### config.mk
export PLATFORM = asap7
export DESIGN_NAME = tlatch_drive_ctrl
export DESIGN_NICKNAME = d
export VERILOG_FILES = /design/src/rtl/tlatch_drive_ctrl.sv
export SDC_FILE = /design/constraint.sdc
export NUM_CORES = 1
export LEC_CHECK = 0
export BUFFER_PORTS_ARGS = -buffer_cell BUFx2_ASAP7_75t_R
export CORE_ASPECT_RATIO = 0.9
export CORE_MARGIN = 1
export CORE_UTILIZATION = 40
export CORNER = TC
export CTS_CLUSTER_DIAMETER = 15
export CTS_CLUSTER_SIZE = 12
export DETAILED_ROUTE_END_ITERATION = 7
export GPL_TIMING_DRIVEN = 0
export PLACE_DENSITY_LB_ADDON = 0.3
export SLEW_MARGIN = 40
export SYNTH_ARGS = -nofsm -noshare
export SYNTH_HDL_FRONTEND = slang
export SYNTH_SLANG_ARGS = --single-unit
### constraint.sdc
# times in ps, capacitances in fF
create_clock -name clk -period 285 [get_ports clk]
set_clock_uncertainty 20 [all_clocks]
set_input_delay 0 -clock clk [delete_from_list [all_inputs] [get_ports clk]]
set_output_delay 0 -clock clk [all_outputs]
set_load 1 [all_outputs]
### src/rtl/tlatch_drive_ctrl.sv
`default_nettype none
// ============================================================================
//  Module   : tlatch_drive_ctrl
//  Purpose  : Upstream driver for a level-sensitive T latch. Accepts writes on
//             a valid/ready handshake and sequences t/en as SETUP -> PULSE ->
//             HOLD so t never moves while en is high. Tracks the expected
//             latch q, checks the synchronised q feedback and counts flips.
//  Revision : 1.0  initial release
// ============================================================================
module tlatch_drive_ctrl #(
    parameter int SETUP_CYC = 1,
    parameter int PULSE_CYC = 2,
    parameter int HOLD_CYC  = 2,
    parameter int CNT_W     = 8
) (
    input  logic             clk,
    input  logic             rst_n,
    input  logic             req_valid,
    input  logic             req_t,
    output logic             req_ready,
    output logic             t_out,
    output logic             en_out,
    input  logic             q_fb,
    output logic             shadow_q,
    output logic             shadow_valid,
    output logic             busy,
    output logic             done,
    output logic             mismatch,
    input  logic             clr_mismatch,
    output logic [CNT_W-1:0] toggle_cnt
);

    // Longest phase sets the phase counter width
    localparam int c_MAX_SP  = (SETUP_CYC > PULSE_CYC) ? SETUP_CYC : PULSE_CYC;
    localparam int c_MAX_CYC = (c_MAX_SP > HOLD_CYC) ? c_MAX_SP : HOLD_CYC;
    localparam int c_PH_W    = $clog2(c_MAX_CYC + 1);

    // The counter is loaded with (length-1) and the phase ends when it reads 0
    localparam logic [c_PH_W-1:0] c_SETUP_LD = c_PH_W'(SETUP_CYC - 1);
    localparam logic [c_PH_W-1:0] c_PULSE_LD = c_PH_W'(PULSE_CYC - 1);
    localparam logic [c_PH_W-1:0] c_HOLD_LD  = c_PH_W'(HOLD_CYC - 1);
    localparam logic [c_PH_W-1:0] c_PH_ONE   = c_PH_W'(1);
    localparam logic [CNT_W-1:0]  c_CNT_ONE  = CNT_W'(1);

    typedef enum logic [1:0] {
        ST_IDLE  = 2'd0,
        ST_SETUP = 2'd1,
        ST_PULSE = 2'd2,
        ST_HOLD  = 2'd3
    } state_t;

    state_t              r_state;
    logic [c_PH_W-1:0]   r_phase;
    logic                r_req_ready;
    logic                r_t_out;
    logic                r_en_out;
    logic                r_shadow_q;
    logic                r_shadow_valid;
    logic                r_busy;
    logic                r_done;
    logic                r_mismatch;
    logic [CNT_W-1:0]    r_toggle_cnt;
    logic                r_sync1;
    logic                r_sync2;

    logic                w_phase_last;
    logic                w_new_q;
    logic                w_flip;
    logic                w_q_diff;

    assign w_phase_last = (r_phase == '0);
    // Value the latch will hold once en is pulsed with the current t
    assign w_new_q      = ~r_t_out;
    // Only writes after the first one can count as a change of q
    assign w_flip       = r_shadow_valid & (w_new_q != r_shadow_q);
    assign w_q_diff     = r_sync2 ^ r_shadow_q;

    // Two-flop synchroniser for the asynchronous latch feedback
    always_ff @(posedge clk) begin
        if (!rst_n) begin
            r_sync1 <= 1'b0;
            r_sync2 <= 1'b0;
        end else begin
            r_sync1 <= q_fb;
            r_sync2 <= r_sync1;
        end
    end

    // Write sequencer with registered latch drive, status and counters
    always_ff @(posedge clk) begin
        if (!rst_n) begin
            r_state        <= ST_IDLE;
            r_phase        <= '0;
            r_req_ready    <= 1'b1;
            r_t_out        <= 1'b0;
            r_en_out       <= 1'b0;
            r_shadow_q     <= 1'b0;
            r_shadow_valid <= 1'b0;
            r_busy         <= 1'b0;
            r_done         <= 1'b0;
            r_mismatch     <= 1'b0;
            r_toggle_cnt   <= '0;
        end else begin
            r_done <= 1'b0;
            // A clear is overridden below when a new mismatch lands on the same edge
            if (clr_mismatch) begin
                r_mismatch <= 1'b0;
            end
            case (r_state)
                ST_IDLE: begin
                    if (req_valid && r_req_ready) begin
                        r_t_out     <= req_t;
                        r_state     <= ST_SETUP;
                        r_phase     <= c_SETUP_LD;
                        r_req_ready <= 1'b0;
                        r_busy      <= 1'b1;
                    end
                end
                ST_SETUP: begin
                    if (w_phase_last) begin
                        r_state        <= ST_PULSE;
                        r_phase        <= c_PULSE_LD;
                        r_en_out       <= 1'b1;
                        r_shadow_q     <= w_new_q;
                        r_shadow_valid <= 1'b1;
                        if (w_flip) begin
                            r_toggle_cnt <= r_toggle_cnt + c_CNT_ONE;
                        end
                    end else begin
                        r_phase <= r_phase - c_PH_ONE;
                    end
                end
                ST_PULSE: begin
                    if (w_phase_last) begin
                        r_state  <= ST_HOLD;
                        r_phase  <= c_HOLD_LD;
                        r_en_out <= 1'b0;
                    end else begin
                        r_phase <= r_phase - c_PH_ONE;
                    end
                end
                ST_HOLD: begin
                    if (w_phase_last) begin
                        r_state     <= ST_IDLE;
                        r_phase     <= '0;
                        r_req_ready <= 1'b1;
                        r_busy      <= 1'b0;
                        r_done      <= 1'b1;
                        if (w_q_diff) begin
                            r_mismatch <= 1'b1;
                        end
                    end else begin
                        r_phase <= r_phase - c_PH_ONE;
                    end
                end
                default: begin
                    r_state     <= ST_IDLE;
                    r_phase     <= '0;
                    r_en_out    <= 1'b0;
                    r_req_ready <= 1'b1;
                    r_busy      <= 1'b0;
                end
            endcase
        end
    end

    assign req_ready    = r_req_ready;
    assign t_out        = r_t_out;
    assign en_out       = r_en_out;
    assign shadow_q     = r_shadow_q;
    assign shadow_valid = r_shadow_valid;
    assign busy         = r_busy;
    assign done         = r_done;
    assign mismatch     = r_mismatch;
    assign toggle_cnt   = r_toggle_cnt;

endmodule
`default_nettype wire

### asap7_excerpts/config.mk
# Some lines of asap7/config.mk
# A value set with ?= is a default, which the design's own settings replace.
export DONT_USE_CELLS          = *x1p*_ASAP7* *xp*_ASAP7*
export DONT_USE_CELLS          += SDF* ICG*
export IO_PLACER_H             ?= M4
export IO_PLACER_V             ?= M5
export MIN_ROUTING_LAYER       ?= M2
export MIN_CLK_ROUTING_LAYER   ?= M4
export MAX_ROUTING_LAYER       ?= M7
### asap7_excerpts/tech.lef
# Some lines of asap7/lef/asap7_tech_1x_201209.lef
LAYER M1
  TYPE ROUTING ;
  DIRECTION VERTICAL ;
  PITCH 0.036 ;
  WIDTH 0.018 ;
END M1
LAYER M2
  TYPE ROUTING ;
  DIRECTION HORIZONTAL ;
  WIDTH 0.018 ;
  PITCH 0.045 0.036 ;
END M2
LAYER M3
  TYPE ROUTING ;
  DIRECTION VERTICAL ;
  PITCH 0.036 ;
  WIDTH 0.018 ;
END M3
LAYER M4
  TYPE ROUTING ;
  DIRECTION HORIZONTAL ;
  PITCH 0.048 ;
  WIDTH 0.024 ;
END M4
LAYER M5
  TYPE ROUTING ;
  DIRECTION VERTICAL ;
  PITCH 0.048 ;
  WIDTH 0.024 ;
END M5
LAYER M6
  TYPE ROUTING ;
  DIRECTION HORIZONTAL ;
  PITCH 0.064 ;
  WIDTH 0.032 ;
END M6
LAYER M7
  TYPE ROUTING ;
  DIRECTION VERTICAL ;
  PITCH 0.064 ;
  WIDTH 0.032 ;
  TYPE ROUTING ;
  DIRECTION VERTICAL ;
END M7
# Some lines of asap7/lef/asap7sc7p5t_28_R_1x_220121a.lef
SITE asap7sc7p5t
  CLASS CORE ;
  SIZE 0.054 BY 0.270 ;
END asap7sc7p5t
### asap7_excerpts/setRC.tcl
# Some lines of asap7/setRC.tcl
# kohm/um and fF/um, for estimates until the routed wires are extracted.
set_layer_rc -layer M2 -resistance 4.62311E-02 -capacitance 1.84542E-01
set_layer_rc -layer M3 -resistance 3.63251E-02 -capacitance 1.53955E-01
set_layer_rc -layer M4 -resistance 2.03083E-02 -capacitance 1.89434E-01
set_layer_rc -layer M5 -resistance 1.93005E-02 -capacitance 1.71593E-01
set_layer_rc -layer M6 -resistance 1.18619E-02 -capacitance 1.76146E-01
set_layer_rc -layer M7 -resistance 1.25311E-02 -capacitance 1.47030E-01
set_wire_rc -signal -resistance 3.23151E-02 -capacitance 1.73323E-01
set_wire_rc -clock -resistance 5.13971E-02 -capacitance 1.44549E-01
### asap7_excerpts/cells.lib
/* Parts of the Liberty data used for synthesis and timing (excerpt, values as in the source). It
   holds, for a selection of cell families, the type with the most instances after synthesis (run
   1). It also covers part of the worst setup path after synthesis (run 1). Some of that path's arcs
   have their delay table, with only the index points near the path's slews and loads. Of an arc's
   conditions, only those that set its delay on the path are kept. Further tables are examples, with
   their first few index points only. All files have the units and conditions of the first. Other
   cells, attributes and tables are omitted. */
/* asap7/lib/NLDM/asap7sc7p5t_INVBUF_RVT_TT_nldm_220122.lib.gz */
library (asap7sc7p5t_INVBUF_RVT_TT_nldm_211120) {
  delay_model : table_lookup;
  capacitive_load_unit (1,ff);
  leakage_power_unit : "1pW";
  time_unit : "1ps";
  voltage_unit : "1V";
  input_threshold_pct_fall : 50;
  input_threshold_pct_rise : 50;
  nom_temperature : 25;
  nom_voltage : 0.7;
  output_threshold_pct_fall : 50;
  output_threshold_pct_rise : 50;
  slew_lower_threshold_pct_fall : 10;
  slew_lower_threshold_pct_rise : 10;
  slew_upper_threshold_pct_fall : 90;
  slew_upper_threshold_pct_rise : 90;
  operating_conditions (PVT_0P7V_25C) {
    process : 1;
    temperature : 25;
    voltage : 0.7;
  }
  lu_table_template (delay_template_7x7_x1) {
    variable_1 : input_net_transition;
    variable_2 : total_output_net_capacitance;
  }
  power_lut_template (power_template_7x7_x1) {
    variable_1 : input_transition_time;
    variable_2 : total_output_net_capacitance;
  }
  cell (BUFx6f_ASAP7_75t_R) {
    area : 0.1458;
    pin (Y) {
      direction : output;
      function : "A";
      timing () {
        related_pin : "A";
        timing_sense : positive_unate;
        timing_type : combinational;
        cell_fall (delay_template_7x7_x1) {
          index_1 ("10, 20, 40, 80");
          index_2 ("5.76, 11.52");
          values ( \
            "19.9362, 23.7036", \
            "23.4789, 27.2467", \
            "29.6023, 33.501", \
            "38.1133, 42.1747" \
          );
        }
      }
    }
    pin (A) {
      direction : input;
      capacitance : 1.20287;
    }
  }
  cell (INVx1_ASAP7_75t_R) {
    area : 0.04374;
    leakage_power () {
      value : 51.1588;
    }
    pin (Y) {
      direction : output;
      function : "!A";
      internal_power () {
        related_pin : "A";
        rise_power (power_template_7x7_x1) {
          index_1 ("5, 10");
          index_2 ("0.72, 1.44");
          values ( \
            "0.121576, 0.124757", \
            "0.116237, 0.119238" \
          );
        }
      }
    }
    pin (A) {
      direction : input;
      capacitance : 0.619928;
    }
  }
}
/* asap7/lib/NLDM/asap7sc7p5t_OA_RVT_TT_nldm_211120.lib.gz */
library (asap7sc7p5t_OA_RVT_TT_nldm_211120) {
  lu_table_template (delay_template_7x7_x1) {
    variable_1 : input_net_transition;
    variable_2 : total_output_net_capacitance;
  }
  cell (OAI21x1_ASAP7_75t_R) {
    area : 0.11664;
    pin (Y) {
      direction : output;
      function : "(!A1 * !A2) + (!B)";
      timing () {
        related_pin : "A1";
        timing_sense : negative_unate;
        timing_type : combinational;
        cell_rise (delay_template_7x7_x1) {
          index_1 ("5, 10, 20");
          index_2 ("0.72, 1.44");
          values ( \
            "10.3316, 13.1814", \
            "11.8486, 14.727", \
            "14.9952, 18.023" \
          );
        }
      }
    }
    pin (A1) {
      direction : input;
      capacitance : 1.1124;
    }
    pin (A2) {
      direction : input;
      capacitance : 0.952497;
    }
    pin (B) {
      direction : input;
      capacitance : 1.25069;
    }
  }
}
/* asap7/lib/NLDM/asap7sc7p5t_SEQ_RVT_TT_nldm_220123.lib */
library (asap7sc7p5t_SEQ_RVT_TT_nldm_220123) {
  lu_table_template (delay_template_7x7) {
    variable_1 : input_net_transition;
    variable_2 : total_output_net_capacitance;
  }
  power_lut_template (passive_power_template_7x1) {
    variable_1 : input_transition_time;
  }
  cell (DFFHQNx1_ASAP7_75t_R) {
    area : 0.2916;
    leakage_power () {
      value : 229.737;
    }
    pin (QN) {
      direction : output;
      function : "IQN";
      timing () {
        related_pin : "CLK";
        timing_sense : non_unate;
        timing_type : rising_edge;
        cell_fall (delay_template_7x7) {
          index_1 ("5, 10");
          index_2 ("1.44, 2.88, 5.76");
          values ( \
            "50.6291, 58.9449, 71.3712", \
            "52.3665, 60.6831, 73.1098" \
          );
        }
      }
    }
    pin (CLK) {
      direction : input;
      capacitance : 0.474736;
      internal_power () {
        when : "(!D * !QN)";
        fall_power (passive_power_template_7x1) {
          index_1 ("5, 10");
          values ( \
            "0.573837, 0.570405" \
          );
        }
      }
    }
    pin (D) {
      direction : input;
      capacitance : 0.558822;
    }
    ff (IQN,IQNN) {
      clocked_on : "CLK";
      next_state : "!D";
    }
  }
}
/* asap7/lib/NLDM/asap7sc7p5t_SIMPLE_RVT_TT_nldm_211120.lib.gz */
library (asap7sc7p5t_SIMPLE_RVT_TT_nldm_211120) {
  lu_table_template (delay_template_7x7_x1) {
    variable_1 : input_net_transition;
    variable_2 : total_output_net_capacitance;
  }
  cell (AND3x2_ASAP7_75t_R) {
    area : 0.10206;
    pin (Y) {
      direction : output;
      function : "(A * B * C)";
      timing () {
        related_pin : "B";
        timing_sense : positive_unate;
        timing_type : combinational;
        cell_rise (delay_template_7x7_x1) {
          index_1 ("10, 20");
          index_2 ("1.44, 2.88, 5.76");
          values ( \
            "29.0595, 33.2905, 40.3121", \
            "31.3807, 35.5937, 42.6091" \
          );
        }
      }
    }
    pin (A) {
      direction : input;
      capacitance : 0.590458;
    }
    pin (B) {
      direction : input;
      capacitance : 0.550805;
    }
    pin (C) {
      direction : input;
      capacitance : 0.584114;
    }
  }
  cell (NAND2x1_ASAP7_75t_R) {
    area : 0.08748;
    leakage_power () {
      value : 91.2355;
    }
    pin (Y) {
      direction : output;
      function : "(!A) + (!B)";
    }
    pin (A) {
      direction : input;
      capacitance : 0.990183;
    }
    pin (B) {
      direction : input;
      capacitance : 0.990331;
    }
  }
  cell (OR3x1_ASAP7_75t_R) {
    area : 0.08748;
    leakage_power () {
      value : 98.7865;
    }
    pin (Y) {
      direction : output;
      function : "(A) + (B) + (C)";
    }
    pin (A) {
      direction : input;
      capacitance : 0.591509;
    }
    pin (B) {
      direction : input;
      capacitance : 0.553062;
    }
    pin (C) {
      direction : input;
      capacitance : 0.553348;
    }
  }
  cell (OR5x1_ASAP7_75t_R) {
    area : 0.11664;
    pin (Y) {
      direction : output;
      function : "(A) + (B) + (C) + (D) + (E)";
      timing () {
        related_pin : "E";
        timing_sense : positive_unate;
        timing_type : combinational;
        cell_fall (delay_template_7x7_x1) {
          index_1 ("5, 10, 20, 40");
          index_2 ("0.72, 1.44, 2.88");
          values ( \
            "45.4282, 49.9858, 57.2298", \
            "46.5301, 51.051, 58.3369", \
            "48.4148, 52.9409, 60.2208", \
            "51.6454, 56.1852, 63.4548" \
          );
        }
      }
    }
    pin (A) {
      direction : input;
      capacitance : 0.516661;
    }
    pin (B) {
      direction : input;
      capacitance : 0.469667;
    }
    pin (C) {
      direction : input;
      capacitance : 0.468006;
    }
    pin (D) {
      direction : input;
      capacitance : 0.468636;
    }
    pin (E) {
      direction : input;
      capacitance : 0.505944;
    }
  }
  cell (XOR2x1_ASAP7_75t_R) {
    area : 0.17496;
    pin (Y) {
      direction : output;
      function : "(A * !B) + (!A * B)";
      timing () {
        related_pin : "B";
        timing_sense : positive_unate;
        timing_type : combinational;
        when : "!A";
        cell_fall (delay_template_7x7_x1) {
          index_1 ("20, 40, 80");
          index_2 ("0.72, 1.44");
          values ( \
            "26.6761, 28.7041", \
            "32.6048, 34.7046", \
            "41.3836, 43.5247" \
          );
        }
      }
    }
    pin (A) {
      direction : input;
      capacitance : 1.519;
    }
    pin (B) {
      direction : input;
      capacitance : 1.52258;
    }
  }
}
Use of the excerpt's cells after synthesis (run 1)
Cells by type: DFFHQNx1 (count 22, total area 6.415 sq um); INVx1 (count 22, total area 0.962 sq um); NAND2x1 (count 7, total area 0.612 sq um); OR3x1 (count 7, total area 0.612 sq um); OAI21x1 (count 6, total area 0.700 sq um); AND3x2 (count 3, total area 0.306 sq um); OR5x1 (count 2, total area 0.233 sq um); XOR2x1 (count 1, total area 0.175 sq um); BUFx6f (count 1, total area 0.146 sq um); types not in the excerpt (18) (count 43, total area 4.403 sq um); all cells (count 114, total area 14.565 sq um).

Worst setup path after synthesis (run 1), arc by arc
No wires, ideal clock.

Kind: register -> register. Clock arrival at the launching flip-flop: 0.0 ps.

Arcs: DFFHQNx1 (arc CLK to QN, edges rise to fall, input slew 0.0 ps, fanout 4, load 3.86 fF, cell delay 61.4 ps, output arrival 61.4 ps); XOR2x1 (arc B to Y, edges fall to fall, input slew 41.1 ps, fanout 1, load 0.51 fF, cell delay 32.2 ps, output arrival 93.7 ps); OR5x1 (arc E to Y, edges fall to fall, input slew 17.0 ps, fanout 3, load 2.22 fF, cell delay 56.3 ps, output arrival 150.0 ps); BUFx6f (arc A to Y, edges fall to fall, input slew 27.0 ps, fanout 10, load 7.54 fF, cell delay 26.8 ps, output arrival 176.8 ps); OAI21x1 (arc A1 to Y, edges fall to rise, input slew 13.7 ps, fanout 1, load 0.55 fF, cell delay 12.3 ps, output arrival 189.1 ps); AND3x2 (arc B to Y, edges rise to rise, input slew 16.2 ps, fanout 1, load 0.56 fF, cell delay 27.9 ps, output arrival 217.0 ps).

Arrival time: 217.0 ps. Required time: 244.8 ps. Slack: 27.8 ps.

==> impl_metrics.toml, run 1 <==
[floorplan]
io_pins = 22
die_w_microns = 8.360
die_area_sq_um = 64.57
row_count = 20
dieHeight_microns = 7.724
coreArea_sq_um = 34.12
initial_core_util_pct = 42.69

[global_route]
grt_util_all_layers_pct = 5.069
grt_max_degree = 14
grt_pass1_vias = 1004
globalRouteOverflowTotal = 0
grt_pass1_wl_microns = 413

[timing]
timing.slew.headroom_pct = 83.18
timing.final.ws_setup_ps = 14.51
fmax_mhz = 3697
rsz0062_at_grt = "no"
worstMarginPinSlew_ps = 53.83
finalSetupTns_ps = 0
final-max-slew-violation-count = 0
fin_crit_ps = 270.5
hold_violations = 0
fin_crit_sh_pct = 94.91
setup_viol = 0

[placement]
dp_hpwl_microns = 184.9
gp_congestion = 0.4726
dpl_cell_area_sq_um = 17.26
io_buffers = 21
pre_cts_slack_ps = 17.77
dp.cells = 175

[worst_setup_path]
crit_required_ps = 302
crit_arrival_ps = 288
reg2reg_depth = 5
crit_path_end = "toggle_cnt[7]"
end_kind = "flop"
startpoint = "shadow_q"
crit_type = "flop to flop"
r2r-start = "shadow_q"
reg2reg_slack_ps = 15
setup.worst_path.start_class = "flop"
path_max_fanout = 10
r2r-end = "toggle_cnt[7]"

[synth]
postSynthAreaPerCell_sq_um = 0.1278
ys_types = 27
syn_nets = 120
yosys_warnings = 1
ys_async_sr_fraction_pct = 0
synth-seq-cells = 22
netlist_area_sq_um = 14.57
synthFlopType = "DFFHQNx1"
synth.area.top_cells = "DFFHQNx1 (44%), INVx1 (6.6%), OAI21x1 (4.8%)"
syn-instance-count = 114
seq_area_frac_synth_pct = 44.04
synth_top_area_share_pct = 44.04
netlist.top_cell.by_area = "DFFHQNx1"

[cts]
h-tree-depth = 1
cts-root-buf = "BUFx2"
cts.path.max_buffers = 2
cts.clk_slew.worst_paths_ps = 39
cts_resized = 0
cts_tree = "done"
numCtsBuffers = 3
cts_setup_buffers = 0
insertion_delay_ps = 49
clock_sinks = 22
cts_hold_buf = 18

[flow_run]
cap_violations = 0

[detailed_routing]
wl_m4_microns = 19
wirelength_microns = 241
top_layer = "M5"
drc = 0
wl_per_cell_microns = 1.223
antenna_left = 0
wl_m2_microns = 100
vias_per_cell = 5.391
vias = 1062
first_pass_iters = 2
m3_length_microns = 106
drt_iter0_drc = 7

[final_layout]
final_cell_mix = "BUFx2 (46), INVx1 (22), DFFHQNx1 (22), NAND2x1 (7), OR3x1 (7)"
postLayoutCoreUtil_pct = 55.30
n_antenna_cell = 0
fin_area_sq_um = 18.87
drive_gt1_share_pct = 46.50
final_nets = 164
final_cells = 197
layout_commonest_cell = "BUFx2"
syn2layout_area_growth_pct = 29.53

[power_and_ir_drop]
p_per_area_nw_per_um2 = 12410
vdd_drop_max_mv = 3.593
p_leak_uw = 0.01679

[min_path]
hp-class = "primary input to flop"
min_from = "rst_n"

[run_status]
status = "completed"
[cells by family (layout without fill, tap and decap cells)]
logic type | after synthesis | in the layout | synth area share, %
buffers and inverters | 28 | 71 | 10.01
and+or+nand+nor | 37 | 37 | 23.82
xor gates and xnor gates | 3 | 3 | 3.403
AOI/OAI and AO/OA | 24 | 24 | 18.72
DFF | 22 | 22 | 44.04
[area by class of cell]
type                    count  area, sq um
plain buffers               5       0.4374
clock buffers               3       0.2187
clock inverters             1      0.07290
fillers                   187        15.25
inverters                  23        1.021
multi-input cells          64        6.692
flip-flops and latches     22        6.415
well taps                  40        1.166
repair buffers             39        2.843
[per-layer routing]
layer | global-route usage [%] | vias up
M3 | 9.119 | 44
M5 | 2.195 | 0
M7 | 0 | -
M6 | 0 | 0
M4 | 2.685 | 18
M2 | 11.15 | 535
M1 | - | 465
[stage by stage]
| stage | hold slack, ps | total power [uW] |
|---|---|---|
| after floorplan | -13.95 | 177.6 |
| after detailed placement | 3.084 | 192.6 |
| after global routing | 4.651 | 241.8 |
| after global placement | 2.791 | 191.6 |
| after CTS | 1.059 | 235.5 |
| final | 2.240 | 234.2 |
[registers in the layout, summed over array words and instances (netlist names)]
name and cells:
toggle_cnt 8, req_ready 1, shadow_valid 1, done 1
t_out 1, mismatch 1, r_state 2, shadow_q 1
busy 1, r_sync1 1, r_sync2 1, en_out 1
r_phase 2
[synthesized netlist by cell type, drive strengths merged, types with 3 or more instances]
master	count
BUF	5
OR3	7
OAI21	6
OA211	5
AO21	4
AND3	6
AND4	3
OR4	3
AND2	5
DFFHQN	22
INV	23
NAND2	7
OA21	6
[critical path, stage by stage, from the launching register on]
cell	delay, ps
DFFHQNx1	75
XOR2x1	34
OR5x1	58
BUFx6f	28
OAI21x1	13
AND3x2	28
[where the power goes]
group / switching [uW] / leakage [uW] / internal, uW
Clock: 28.4 / 0.000281 / 12.4
Sequential: 9.61 / 0.00489 / 109
Combinational: 35.4 / 0.0116 / 39.1
[worst min path at each step]
stage / to / depth (start not counted)
6_report: done / 6
5_1_grt: done / 6
4_1_cts: done / 6
3_5_place_dp: r_sync1 / 2
3_3_place_gp: r_sync1 / 2
2_1_floorplan: r_sync1 / 1
(Power assumes the default switching activity.)
==> inputs of run 2 (changes only) <==
==> constraint.sdc (replaced) <==
# times in ps, capacitances in fF
create_clock -name clk -period 285 [get_ports clk]
set_clock_uncertainty 20 [all_clocks]
set_input_delay 42.75 -clock clk [delete_from_list [all_inputs] [get_ports clk]]
set_output_delay 42.75 -clock clk [all_outputs]
set_load 1 [all_outputs]
==> run 2 against run 1 <==
Effect of this change: setup slack better by 0.10 ps; power is 1.9% lower; die area stayed put; global-route usage is 0.28 points lower; cell count is 7.1% lower; clock-buffer cell count stayed put; flip-flop and latch count stayed put; sequential share of layout area is 1.9 points higher; fmax hardly changed; non-clock buffer count is 14 lower; hold slack better by 0.96 ps; critical path type unchanged.
==> impl_metrics.toml, run 2 (same netlist as run 1, synthesis figures left out) <==
[run_status]
status = "completed"

[floorplan]
die_area_sq_um = 64.57
coreArea_sq_um = 34.12
initial_core_util_pct = 42.69
io_pins = 22
die_w_microns = 8.360
row_count = 20
dieHeight_microns = 7.724

[worst_setup_path]
r2r-start = "t_out"
path_max_fanout = 10
crit_buf_inv = 1
end_kind = "flop"
cp_top_family = "simple AND/OR/NAND/NOR gates"
cp_cell_sequence = "XOR2x1, OR5x1, BUFx6f, OAI21x1, AND3x2"
cpMaxStageDelayCell = "DFFHQNx1"
setup.worst_path.start_class = "flop"
startpoint = "t_out"
crit_arrival_ps = 287
slowest_delay_ps = 76
crit_required_ps = 302
crit_type = "flop to flop"

[timing]
finalSetupTns_ps = 0
timing.slew.headroom_pct = 83.30
rsz0062_at_grt = "no"
hold_violations = 0
fin_crit_sh_pct = 94.87
setup_viol = 0
fmax_mhz = 3698
final-max-slew-violation-count = 0
fin_crit_ps = 270.4
worstMarginPinSlew_ps = 53.45

[final_layout]
n_antenna_cell = 0
largest_reg_flops = 8
final_cells = 183
layout_commonest_cell = "BUFx2"
final_cell_mix = "BUFx2 (32), INVx1 (22), DFFHQNx1 (22), NAND2x1 (7), OR3x1 (7)"
final_nets = 150
syn2layout_area_growth_pct = 22.53
drive_gt1_share_pct = 41.26

[cts]
numCtsBuffers = 3
cts-root-buf = "BUFx2"
cts.path.max_buffers = 2
h-tree-depth = 1
cts.clk_slew.worst_paths_ps = 39
clock_sinks = 22
cts_resized = 0
insertion_delay_ps = 49
cts_tree = "done"

[detailed_routing]
antenna_left = 0
wirelength_microns = 231
wl_per_cell_microns = 1.262
wl_m4_microns = 19
vias = 1008
first_pass_iters = 2
vias_per_cell = 5.508
drc = 0
m3_length_microns = 103
drt_iter0_drc = 9
wl_m2_microns = 98

[flow_run]
cap_violations = 0

[power_and_ir_drop]
clkPwrFrac_pct = 17.8
p_per_area_nw_per_um2 = 12880
p_leak_uw = 0.01570
combPwrFrac_pct = 30.5
internal_power_uw = 157.4
vdd_drop_max_mv = 3.570
switching_power_uw = 72.36
swShare_pct = 31.49
seq_power_share_pct = 51.7

[global_route]
grt_pass1_wl_microns = 389
grt_pass1_vias = 940
grt_max_degree = 14
globalRouteOverflowTotal = 0
grt_util_all_layers_pct = 4.794

[placement]
dp_hpwl_microns = 184.9
gp_congestion = 0.4726
io_buffers = 21
dp.cells = 175

[min_path]
hp-class = "primary input to flop"
min_from = "q_fb"
run 2: changes by cell type in the layout (fill, tap and decap cells not counted):
cell,previous run,this run
BUFx2,46,32
run 2: power groups by stage:
stage                     combinational (uW)  sequential [uW]  clock [uW]
after floorplan                         55.5              122           0
after global routing                    74.3              120        43.1
after detailed placement                69.3              123           0
final                                   70.1              119        40.8
after CTS                               70.5              119        41.8
after global placement                  68.5              123           0
run 2: area by class of cell:
cell class,instances,area (sq um)
plain buffers,5,0.4374
clock buffers,3,0.2187
clock inverters,1,0.07290
fillers,187,16.27
inverters,23,1.021
multi-input cells,64,6.692
flip-flops and latches,22,6.415
well taps,40,1.166
repair buffers,25,1.823
run 2: tightest hold or removal path, stage by stage:
cell and delay [ps]:
BUFx2 15, BUFx2 17, AND2x2 17
run 2: path summary, 6_finish.rpt:
path                         to  slack, ps  cells past startpoint
hold reg to reg       req_ready         32                      1
hold / removal          r_sync1          3                      3
setup reg to reg  toggle_cnt[7]         15                      5
setup / recovery  toggle_cnt[7]         15                      5
run 2: metal layers:
| metal | part of all wire, % | GRT usage, % | vias up |
|---|---|---|---|
| M1 | - | - | 437 |
| M2 | 42 | 10.56 | 511 |
| M6 | 0 | 0 | 0 |
| M3 | 45 | 8.663 | 44 |
| M4 | 8.2 | 2.685 | 16 |
| M7 | 0 | 0 | - |
| M5 | 3.9 | 1.852 | 0 |
run 2: stage by stage:
stage,setup slack [ps],area [sq um],power [uW],utilization [%],hold slack [ps]
after floorplan,27.82,14.57,177.6,-,28.80
after CTS,14.02,17.85,231.2,52.31,2.436
after global placement,17.42,17.26,191.6,50.60,34.26
after detailed placement,17.77,17.26,192.6,50.60,34.71
after global routing,7.056,17.85,237.2,52.31,1.740
final,14.61,17.85,229.8,52.31,3.205
run 2: what timing repair did:
item	CTS	global route
endpoints found under the hold margin	5	0
hold buffers	4	0
setup buffers	0	0
